[config.mk]
export PLATFORM = ihp-sg13g2
export DESIGN_NAME = uart_tx_frame
export DESIGN_NICKNAME = d
export VERILOG_FILES = /design/src/rtl/uart_tx_frame.sv
export SDC_FILE = /design/constraint.sdc
export NUM_CORES = 1
export LEC_CHECK = 0
export BUFFER_PORTS_ARGS = -buffer_cell sg13g2_buf_1
export CORE_MARGIN = 18
export CORE_UTILIZATION = 50
export CTS_BUF_LIST = sg13g2_buf_2 sg13g2_buf_4 sg13g2_buf_8
export DETAILED_ROUTE_END_ITERATION = 12
export GPL_ROUTABILITY_DRIVEN = 0
export PLACE_DENSITY_LB_ADDON = 0.08
export SLEW_MARGIN = 25
export SYNTH_ARGS = -nofsm -noshare
export SYNTH_HDL_FRONTEND = slang
export SYNTH_SLANG_ARGS = --single-unit
[constraint.sdc]
create_clock -name clk -period 1.2 [get_ports clk]
set_input_delay 0.06 -clock clk [delete_from_list [all_inputs] [get_ports clk]]
set_output_delay 0.06 -clock clk [all_outputs]
set_load 0.02 [all_outputs]
[src/rtl/uart_tx_frame.sv]
// uart_tx_frame: parametrised UART transmitter (start, LSB-first data, optional parity, 1/2 stop bits)
module uart_tx_frame #(
    parameter int CLK_FREQ  = 25_000_000,
    parameter int BAUDRATE  = 9600,
    parameter int DATA_BITS = 8,
    parameter int PARITY    = 0,
    parameter int STOP_BITS = 1
) (
    input  logic                 clk,
    input  logic                 rst,
    input  logic [DATA_BITS-1:0] tx_data,
    input  logic                 tx_valid,
    output logic                 tx_ready,
    output logic                 tx,
    output logic                 tx_done,
    output logic                 busy
);
    localparam int DIV = (CLK_FREQ + BAUDRATE / 2) / BAUDRATE;
    localparam int CW  = DIV > 1 ? $clog2(DIV) : 1;

    if (DIV < 2 || DATA_BITS < 5 || DATA_BITS > 9 || PARITY < 0 || PARITY > 2 ||
        STOP_BITS < 1 || STOP_BITS > 2) begin : g_param_err
        $error("uart_tx_frame: illegal parameter combination");
    end

    typedef enum logic [2:0] {IDLE, START, DATA, PAR, STOP} state_t;

    state_t               state, state_n;
    logic [CW-1:0]        cnt, cnt_n;
    logic [3:0]           idx, idx_n;
    logic [DATA_BITS-1:0] sh, sh_n;
    logic                 par, par_n;
    logic                 tx_n, done_n;
    logic                 tick;

    assign tick     = cnt == CW'(DIV - 1);
    assign tx_ready = state == IDLE && !rst;
    assign busy     = state != IDLE;

    // state and line registers; reset parks the line high and drops any frame in flight
    always_ff @(posedge clk) begin
        if (rst) begin
            state   <= IDLE;
            cnt     <= '0;
            idx     <= '0;
            sh      <= '0;
            par     <= 1'b0;
            tx      <= 1'b1;
            tx_done <= 1'b0;
        end else begin
            state   <= state_n;
            cnt     <= cnt_n;
            idx     <= idx_n;
            sh      <= sh_n;
            par     <= par_n;
            tx      <= tx_n;
            tx_done <= done_n;
        end
    end

    // next-state: each bit lasts DIV cycles; the next line level is registered at the bit boundary
    always_comb begin
        state_n = state;
        cnt_n   = tick ? '0 : cnt + 1'b1;
        idx_n   = idx;
        sh_n    = sh;
        par_n   = par;
        tx_n    = tx;
        done_n  = 1'b0;
        case (state)
            IDLE: begin
                cnt_n = '0;
                tx_n  = 1'b1;
                if (tx_valid && tx_ready) begin
                    state_n = START;
                    sh_n    = tx_data;
                    par_n   = ^tx_data ^ (PARITY == 1);
                    tx_n    = 1'b0;
                end
            end
            START: if (tick) begin
                state_n = DATA;
                idx_n   = '0;
                tx_n    = sh[0];
                sh_n    = sh >> 1;
            end
            DATA: if (tick) begin
                if (idx == 4'(DATA_BITS - 1)) begin
                    state_n = PARITY != 0 ? PAR : STOP;
                    tx_n    = PARITY != 0 ? par : 1'b1;
                    idx_n   = '0;
                end else begin
                    idx_n = idx + 1'b1;
                    tx_n  = sh[0];
                    sh_n  = sh >> 1;
                end
            end
            PAR: if (tick) begin
                state_n = STOP;
                tx_n    = 1'b1;
                idx_n   = '0;
            end
            STOP: if (tick) begin
                if (idx == 4'(STOP_BITS - 1)) begin
                    state_n = IDLE;
                    done_n  = 1'b1;
                end else begin
                    idx_n = idx + 1'b1;
                end
            end
            default: state_n = IDLE;
        endcase
    end
endmodule
Yosys cells after proc, flatten, opt, wreduce, memory -nomap -nowiden
Index checks and enable logic that the tools add are counted.

Flip-flop bits (word level): 29. Output and inout port bits: 4. Logic and storage cells: 68.

$add $sub $neg: 2. Equal/unequal tests: 16. Multiplexer cells: 26. Bitwise logic cells: 2. Reductions and logical operators: 16.

Operator list (number): 2-to-1 mux 8 bit (4); case mux 8 bit (3 select lines) (1); 2-to-1 mux 3 bit (7); 2-to-1 mux 4 bit (5); != test 2 bit (second input constant) (8); case mux 3 bit (5 select lines) (1); adder 12 x 1 -> 12 bit (second input constant) (1); == test 12 bit (second input constant) (1); case mux 4 bit (3 select lines) (1); AND reduction 5 bit (2); nonzero test 3 bit (3); AND reduction 7 bit (1); == test 3 x 2 -> 1 bit (second input constant) (2); 2-to-1 mux 1 bit (6); OR reduction 3 bit (2); adder 4 x 1 -> 4 bit (second input constant) (1); == test 4 x 3 -> 1 bit (second input constant) (1); logical NOT 4 bit (1); != test 2 x 1 -> 1 bit (second input constant) (2); case mux 1 bit (4 select lines) (1); AND reduction 4 bit (1); nonzero test 4 bit (1); == test 3 x 1 -> 1 bit (second input constant) (1); == test 3 bit (second input constant) (1); other kinds (5) (7).

Logic depth before layout (Yosys ltp)
Gate-level depths: netlist (run 1).

Depth in word-level cells: 5. Depth in mapped cells: 7. Depth with buffers taken out: 5.

Least setup slack after synthesis (run 1)
OpenSTA, ideal clock, no wires.

Path kind: reg2reg. Start: register cnt[0]. End: register sh[7]. Library setup time: 122 ps. Arrival: 1022 ps. Data required time: 1078 ps. Slack: 56 ps. Stages on the path, launching flop included: 8. Buffers on the path: 2. Period minus slack after synthesis: 1144 ps. Cells stage by stage: dfrbpq_1 > nand2_1 > or4_1 > o21ai_1 > buf_2 > and2_1 > buf_8 > mux2_1.

Cells in the longest elaborated chain, start to end: 3. Elaborated cells on any way between the ends: 4. Classes of those cells: eq/ne: 3; reduce/logical: 1.

Ends and longest elaborated chain: from (decl) (RTL line 29) `logic [CW-1:0] cnt, cnt_n;`; from (signal assigned) (RTL line 52) `cnt <= cnt_n;`; == test 12 bit (*) (RTL line 36) `assign tick = cnt == CW'(DIV - 1);`; != test 2 bit (no line); AND reduction 5 bit (no line) (*); to (signal assigned) (RTL line 54) `sh <= sh_n;`; to (decl) (RTL line 31) `logic [DATA_BITS-1:0] sh, sh_n;`.

Every way passes the cells marked *; elsewhere a longest branch is shown, timed or not. A chain may end at the register's enable or synchronous reset.

Final worst setup path (run 1)
Start: register cnt[9]. End: register idx[1].

Cells in the longest elaborated chain, start to end: 3. Elaborated cells on any way between the ends: 5. Classes of those cells: eq/ne: 4; reduce/logical: 1.

Ends and longest elaborated chain: == test 12 bit (*) (RTL line 36); != test 2 x 1 -> 1 bit (no line) / != test 2 bit (equally long branches); AND reduction 5 bit (no line) (*); to (signal assigned) (RTL line 53) `idx <= idx_n;`; to (decl) (RTL line 30) `logic [3:0] idx, idx_n;`.

Marked as above.

==> results.json, run 1 <==
{
  "grt_pass1_wl_mm": 7.984,
  "slew_viol_final": 0,
  "utilization_pct": 65.59,
  "seqPwrFrac_pct": 67.0,
  "p_per_area_nw_per_um2": 564.3,
  "drv_fanout": 0,
  "grt_max_degree": 9,
  "crit_type": "flip-flop to flip-flop",
  "pwr-share-clk_pct": 25.2,
  "multi_input_area_um2": 1361,
  "start_util_pct": 53.50,
  "crit_path_top_delay_cell": "or2_2",
  "via_per_inst": 5.481,
  "cts_made_buffers": 9,
  "ant_nets": 0,
  "firstDrtPassIters": 4,
  "worstSetupStartpointType": "flip-flop",
  "synthFlopType": "dfrbpq_1",
  "die_area_um2": 12620,
  "area_growth_pct": 22.60,
  "drt_iter0_markers": 69,
  "crit_chain": "nor2b_2 > nand4_1 > or2_2 > buf_1 > or4_1 > o21ai_1",
  "fin_crit_sh_pct": 96.23,
  "crit_family": "simple AND/OR/NAND/NOR gates",
  "avgSynthCellArea_um2": 16.37,
  "coreArea_um2": 5447,
  "grt_use_metal2_pct": 15.18,
  "clk_latency_ns": 0.22,
  "pre_cts_slack_ns": 0.03176,
  "io_buffers": 14,
  "grt_overflow": 0,
  "die_x_um": 112.3,
  "setup-tns-final_ns": 0,
  "cp-startpoint": "cnt[9]$_SDFF_PP0_",
  "ff2ff_path_depth": 6,
  "setup_slack_ns": 0.04524,
  "seq_area_frac_synth_pct": 48.76,
  "post-place-cells": 236,
  "syn_inst": 178,
  "max_freq_ghz": 0.8660,
  "wl_mm": 4.904,
  "final_cells": 258,
  "slew_headroom_pct": 91.55,
  "clock_path_buffers": 2,
  "worst-path-buf-inv": 1,
  "status": "finished clean",
  "r2r_end": "idx[1]$_SDFFE_PP0P_",
  "grt_util_metal3_pct": 8.689,
  "yosys.cell_types.count": 30,
  "cap_viol_max_count": 0,
  "rr_startpoint": "cnt[9]$_SDFF_PP0_",
  "hpwl_mm": 3.726,
  "die_h_um": 112.3,
  "vias": 1414,
  "worstPathMaxFanout": 8,
  "drive_gt1_share_pct": 10.47,
  "antenna_cells": 0,
  "crit_path_max_incr_delay_ns": 0.24,
  "holdWs_ns": 0.06466,
  "endpoint": "idx[1]$_SDFFE_PP0P_",
  "clk_pin_slew_ns": 0.04,
  "metal4_usage_pct": 0,
  "clock_sinks": 29,
  "p_int_mw": 1.685,
  "worst_hold_path_type": "input port to flip-flop",
  "fin_crit_ns": 1.155,
  "taps": 0,
  "antenna_found_initial": 0,
  "vdd_ir_drop_max_mv": 6.501,
  "fillers": 283,
  "wl_per_cell_um": 19.01,
  "grtUsageTotal_pct": 5.764,
  "swShare_pct": 16.40,
  "ys_ff_latch": 29,
  "grt.busiest_layer": "Metal2",
  "final_common_cell": "buf_1",
  "finalHoldViolations": 0,
  "combPwrFrac_pct": 7.8,
  "arrival_ns": 1.23,
  "htree_levels": 3,
  "required_ns": 1.28,
  "layout_common_cells": "buf_1, tiehi, dfrbpq_1",
  "setup_viol": 0,
  "rows": 19,
  "crit_cells": 6,
  "skew_ns": 0.003613,
  "cts_tree": "built",
  "p_leak_nw": 130.5,
  "worst_slew_pin_slew_ns": 0.2118,
  "ios": 15,
  "drc": 0,
  "reg2reg_slack_ns": 0.05,
  "first_global_vias": 1425,
  "seq_area_um2": 1424,
  "nets": 268,
  "syn_area_um2": 2914,
  "power.switching_mw": 0.3307,
  "cts_root_buffer": "buf_4",
  "crit_path_end_kind": "flip-flop",
  "yosysWarningCount": 1
}
==> layer usage <==
metal | share of wire (%) | up-vias | wire [um]
Metal1 | - | 771 | -
Metal2 | 59 | 615 | 2911
Metal3 | 39 | 28 | 1912
Metal4 | 1.6 | 0 | 80
Metal5 | 0 | - | 0
==> power groups by stage <==
stage	Combinational [mW]	Clock (mW)	Sequential, mW
final	0.157	0.508	1.35
after global routing	0.174	0.575	1.35
after CTS	0.145	0.523	1.35
after detailed placement	0.144	0	1.36
after global placement	0.141	0	1.36
after floorplan	0.110	0	1.36
==> timing repair <==
item / 4_1_cts / 5_1_grt
setup buffers: 0 / 10
endpoints found under the hold margin: 0 / 0
setup endpoints to repair: 0 / 20
gates resized for setup: 0 / 11
hold buffers: 0 / 0
==> final cells by class <==
type	instances	area share, %
multi-input cells	130	38.09
clock buffers	9	3.657
inverters	10	1.574
repair buffers	48	10.46
clock inverters	3	0.4571
flip-flops and latches	29	39.87
tie cells	29	5.891
==> per-stage QoR <==
| step | cell area (um^2) | power (mW) |
|---|---|---|
| finish | 3573 | 2.016 |
| global route | 3573 | 2.102 |
| CTS | 3451 | 2.019 |
| detailed placement | 3304 | 1.509 |
| global placement | 3304 | 1.505 |
| floorplan | 3117 | 1.475 |
==> synth_stat cells, drive strengths merged, types with 2 or more instances <==
master	n	area, um^2
dfrbpq	29	1421
nor2	25	192.3
o21ai	17	154.2
nand2	16	116.1
nand4	13	141.5
inv	10	56.25
mux2	9	163.3
a21oi	8	72.58
buf	8	92.53
nand3	8	72.58
xnor2	7	101.6
nor3	5	45.36
or4	5	72.58
xor2	5	72.58
and2	2	18.14
nand3b	2	25.40
nor2b	2	21.77
or2	2	19.96
==> worst min path at each step <==
stage | from | to | slack (ns) | cells past startpoint
after global placement | tx_valid | state[0]$_SDFFE_PP0P_ | 0.28 | 3
after floorplan | rst | idx[0]$_SDFFE_PP0P_ | 0.11 | 1
after global routing | tx_valid | state[0]$_SDFFE_PP0P_ | 0.06 | 3
after detailed placement | tx_valid | state[0]$_SDFFE_PP0P_ | 0.28 | 3
after CTS | tx_valid | state[0]$_SDFFE_PP0P_ | 0.05 | 3
final | tx_valid | state[0]$_SDFFE_PP0P_ | 0.06 | 3
==> sequential cells by signal (all words and copies together) (netlist names) <==
| signal | flops |
|---|---|
| idx | 4 |
| sh | 8 |
| cnt | 12 |
| tx | 1 |
| state | 3 |
| tx_done | 1 |
==> logic make-up after synthesis <==
kind of cell,after synthesis,share of synthesized area [%]
buffers and inverters,18,5.106
XOR/XNOR,12,5.978
AO/OA/AOI/OAI,27,8.654
other,1,0.2491
flip-flops,29,48.76
multiplexers,9,5.604
AND/OR/NAND/NOR,82,25.65
==> tightest hold or removal path: stages <==
cell,delay [ns]
buf_1,0.07
a22oi_1,0.08
nor2_1,0.04
Power figures use the tool's default switching activity.
==> run 2, diff against run 1 <==
==> constraint.sdc (replaced) <==
create_clock -name clk -period 1.3 [get_ports clk]
set_input_delay 0.065 -clock clk [delete_from_list [all_inputs] [get_ports clk]]
set_output_delay 0.065 -clock clk [all_outputs]
set_load 0.02 [all_outputs]
==> results.json, run 2 (synthesis gave the netlist of run 1 again) <==
{
  "final_area_um2": 3400,
  "crit_type": "flip-flop to flip-flop",
  "place_area_um2": 3222,
  "fin_crit_ns": 1.210,
  "cts_made_buffers": 9,
  "setup-tns-final_ns": 0,
  "clk_latency_ns": 0.22,
  "layout_common_cells": "tiehi, dfrbpq_1, buf_1",
  "max_freq_ghz": 0.8264,
  "top_register": "cnt",
  "ios": 15,
  "area_growth_pct": 16.69,
  "clock_path_buffers": 2,
  "drv_fanout": 0,
  "p_leak_nw": 134.5,
  "htree_levels": 3,
  "skew_ns": 0.006518,
  "finalHoldViolations": 0,
  "slew_viol_final": 0,
  "rsz0062_at_grt": "no",
  "drt_iter0_markers": 74,
  "rows": 19,
  "io_buffers": 14,
  "vdd_ir_drop_max_mv": 3.838,
  "worst_hold_path_type": "input port to flip-flop",
  "start_util_pct": 53.50,
  "vias": 1344,
  "cts_tree": "built",
  "fillers": 317,
  "die_area_um2": 12620,
  "taps": 0,
  "fin_total_pwr_mw": 1.866,
  "ant_nets": 0,
  "cap_viol_max_count": 0,
  "crit_path_end_kind": "flip-flop",
  "drc": 0,
  "worstSetupStartpointType": "flip-flop",
  "holdWs_ns": 0.06940,
  "required_ns": 1.39,
  "post-place-cells": 224,
  "final_cells": 239,
  "p_per_area_nw_per_um2": 548.7,
  "grtUsageTotal_pct": 5.739,
  "antenna_cells": 0,
  "wl_mm": 4.534,
  "seq_area_um2": 1424,
  "worst_slew_pin_slew_ns": 0.2659,
  "nets": 249,
  "grt_max_degree": 9,
  "antenna_found_initial": 0,
  "setup_viol": 0,
  "status": "finished clean",
  "hpwl_mm": 3.394,
  "clock_sinks": 29,
  "fin_crit_sh_pct": 93.09,
  "arrival_ns": 1.30,
  "coreArea_um2": 5447,
  "final_common_cell": "tiehi",
  "cts_root_buffer": "buf_4",
  "via_per_inst": 5.623,
  "firstDrtPassIters": 4,
  "largest_reg_flops": 12,
  "largestRegisters": "cnt: 12 flops, sh: 8 flops, idx: 4 flops",
  "clk_pin_slew_ns": 0.04,
  "die_h_um": 112.3,
  "multi_input_area_um2": 1339,
  "first_global_vias": 1341,
  "slew_headroom_pct": 89.39,
  "hold_buffers": 0,
  "grt_overflow": 0,
  "drive_gt1_share_pct": 9.205,
  "die_x_um": 112.3,
  "wl_per_cell_um": 18.97,
  "worstPathMaxFanout": 8,
  "grt_pass1_wl_mm": 7.920
}
-- run 2: critical path: stages, from the launching register on --
cell and delay (ns):
dfrbpq_2 0.21, nand2_1 0.09, or4_1 0.23, or2_2 0.17, buf_2 0.12, or4_1 0.22
o21ai_1 0.04
-- run 2: per-stage QoR --
stage          worst slack [ns]  utilization, %
5_1_grt                 0.01101           62.43
6_report                0.08986           62.43
3_5_place_dp            0.08321           59.16
3_3_place_gp             0.1213           59.16
2_1_floorplan            0.1557               -
4_1_cts                 0.05824           61.86
-- run 2: path summary, 6_finish.rpt --
check                    start                     to  slack [ns]  cells past startpoint
max          cnt[0]$_SDFF_PP0_    idx[1]$_SDFFE_PP0P_        0.09                      6
min                   tx_valid  state[0]$_SDFFE_PP0P_        0.07                      3
max reg2reg  cnt[0]$_SDFF_PP0_    idx[1]$_SDFFE_PP0P_        0.09                      6
min reg2reg  cnt[0]$_SDFF_PP0_      cnt[0]$_SDFF_PP0_        0.29                      1
-- run 2: timing repair --
| item | CTS | global route |
|---|---|---|
| resized for setup | 0 | 4 |
| setup buffers | 0 | 3 |
| endpoints found under the setup margin | 0 | 11 |
-- run 2: layer usage --
layer	up-vias	GRT usage [%]	wire length, um
Metal4	0	0	143
Metal1	733	-	-
Metal2	585	15.91	2521
Metal5	-	0	0
Metal3	26	8.054	1869
-- run 2: report_power, final --
part           switching, mW  internal [mW]
Combinational         0.0796         0.0563
Sequential            0.0123           1.24
Clock                  0.221          0.259
-- run 2: layout make-up --
| cell class | instances | share of cell area, % |
|---|---|---|
| clock buffers | 9 | 3.842 |
| clock inverters | 3 | 0.4803 |
| inverters | 10 | 1.654 |
| multi-input cells | 130 | 39.38 |
| flip-flops and latches | 29 | 41.89 |
| tie cells | 29 | 6.190 |
| repair buffers | 29 | 6.563 |
==> run 3, diff against run 2 <==
--- a/config.mk
+++ b/config.mk
@@ -6,6 +6,7 @@
 export NUM_CORES = 1
 export LEC_CHECK = 0
 export BUFFER_PORTS_ARGS = -buffer_cell sg13g2_buf_1
+export CORE_ASPECT_RATIO = 0.7
 export CORE_MARGIN = 18
 export CORE_UTILIZATION = 50
 export CTS_BUF_LIST = sg13g2_buf_2 sg13g2_buf_4 sg13g2_buf_8
==> results.json, run 3 (synthesis gave the netlist of run 1 again) <==
{
  "status": "finished clean",
  "ios": 15,
  "cts_setup_buffers": 0,
  "taps": 0,
  "vias": 1350,
  "max_freq_ghz": 0.8423,
  "finalHoldViolations": 0,
  "top_register": "cnt",
  "seq_area_um2": 1421,
  "clk_pin_slew_ns": 0.04,
  "ant_nets": 0,
  "drt_iter0_markers": 75,
  "fin_crit_ns": 1.187,
  "p_leak_nw": 137.4,
  "die_area_um2": 12710,
  "vdd_ir_drop_max_mv": 4.738,
  "die_x_um": 127.2,
  "skew_ns": 0.006051,
  "start_util_pct": 53.11,
  "setup_slack_ns": 0.1128,
  "slew_viol_final": 0,
  "grtUsageTotal_pct": 5.957,
  "wl_per_cell_um": 19.98,
  "area_growth_pct": 16.38,
  "io_buffers": 14,
  "antenna_found_initial": 0,
  "htree_levels": 3,
  "crit_type": "flip-flop to flip-flop",
  "firstDrtPassIters": 4,
  "drc": 0,
  "drt-metal2-wl_mm": 2.582,
  "wl_mm": 4.776,
  "slew_headroom_pct": 89.79,
  "post-place-cells": 227,
  "route.metal4.wl_um": 130,
  "layout_common_cells": "dfrbpq_1, tiehi, buf_1",
  "final_cells": 239,
  "clk_latency_ns": 0.22,
  "grt_pass1_wl_mm": 8.049,
  "setup-tns-final_ns": 0,
  "arrival_ns": 1.28,
  "cap_viol_max_count": 0,
  "required_ns": 1.39,
  "coreArea_um2": 5487,
  "grt_max_degree": 9,
  "multi_input_area_um2": 1339,
  "rows": 16,
  "cts_tree": "built",
  "fin_crit_sh_pct": 91.32,
  "largest_reg_flops": 12,
  "setup_viol": 0,
  "drive_gt1_share_pct": 8.368,
  "worstSetupStartpointType": "flip-flop",
  "fin_total_pwr_mw": 1.857,
  "rsz0062_at_grt": "no",
  "antenna_cells": 0,
  "worst_slew_pin_slew_ns": 0.2560,
  "pre_cts_slack_ns": 0.09904,
  "fillers": 316,
  "largestRegisters": "cnt: 12 flops, sh: 8 flops, idx: 4 flops",
  "via_per_inst": 5.649,
  "worst_hold_path_type": "input port to flip-flop",
  "metal3_length_mm": 2.063,
  "grt_overflow": 0,
  "worstPathMaxFanout": 7,
  "cts_root_buffer": "buf_4",
  "crit_path_end_kind": "flip-flop",
  "nets": 249,
  "cts_made_buffers": 9,
  "clock_sinks": 29,
  "first_global_vias": 1365,
  "clock_path_buffers": 2,
  "die_h_um": 99.87,
  "drv_fanout": 0,
  "p_per_area_nw_per_um2": 547.6,
  "utilization_pct": 61.81,
  "hpwl_mm": 3.750
}
## run 3: final cells by class
cell class	instances	share of cell area, %
clock inverter	3	0.4815
clock buffer	9	3.852
sequential	29	41.89
timing repair buffer	29	6.421
tie	29	6.207
inverter	10	1.659
multi-input combinational	130	39.49
## run 3: metal layers
metal,part of all wire (%),up-vias,GRT usage (%)
Metal1,-,730,-
Metal2,54,590,15.63
Metal5,0,-,0
Metal3,43,30,9.130
Metal4,2.7,0,0
## run 3: worst max-delay path, stage by stage (launching register included)
cell	delay, ns
dfrbpq_1	0.23
nand2_1	0.09
or4_1	0.22
o21ai_1	0.12
buf_1	0.18
nand4_1	0.15
o21ai_1	0.06
## run 3: timing repair
action                     4_1_cts  5_1_grt
gates resized for setup          0        3
setup endpoints to repair        0        7
hold buffers                     0        0
## run 3: path summary, 6_finish.rpt
kind | startpoint | end | slack, ns | cells after the start
setup reg to reg | cnt[0]$_SDFF_PP0_ | sh[2]$_SDFFE_PP0P_ | 0.11 | 6
setup / recovery | cnt[0]$_SDFF_PP0_ | sh[2]$_SDFFE_PP0P_ | 0.11 | 6
hold reg to reg | sh[1]$_SDFFE_PP0P_ | sh[1]$_SDFFE_PP0P_ | 0.29 | 2
hold / removal | tx_valid | state[0]$_SDFFE_PP0P_ | 0.05 | 3
## run 3: where the power goes
part           total [mW]  internal [mW]  switching (mW)
sequential           1.25           1.24          0.0127
combinational       0.134         0.0552          0.0793
clock               0.473          0.259           0.214
## run 3: per-stage QoR
step,instance area (um^2),hold slack [ns]
6_report,3391,0.05241
5_1_grt,3391,0.03445
4_1_cts,3386,0.04276
3_5_place_dp,3239,0.2807
3_3_place_gp,3239,0.2857
2_1_floorplan,3117,0.1177
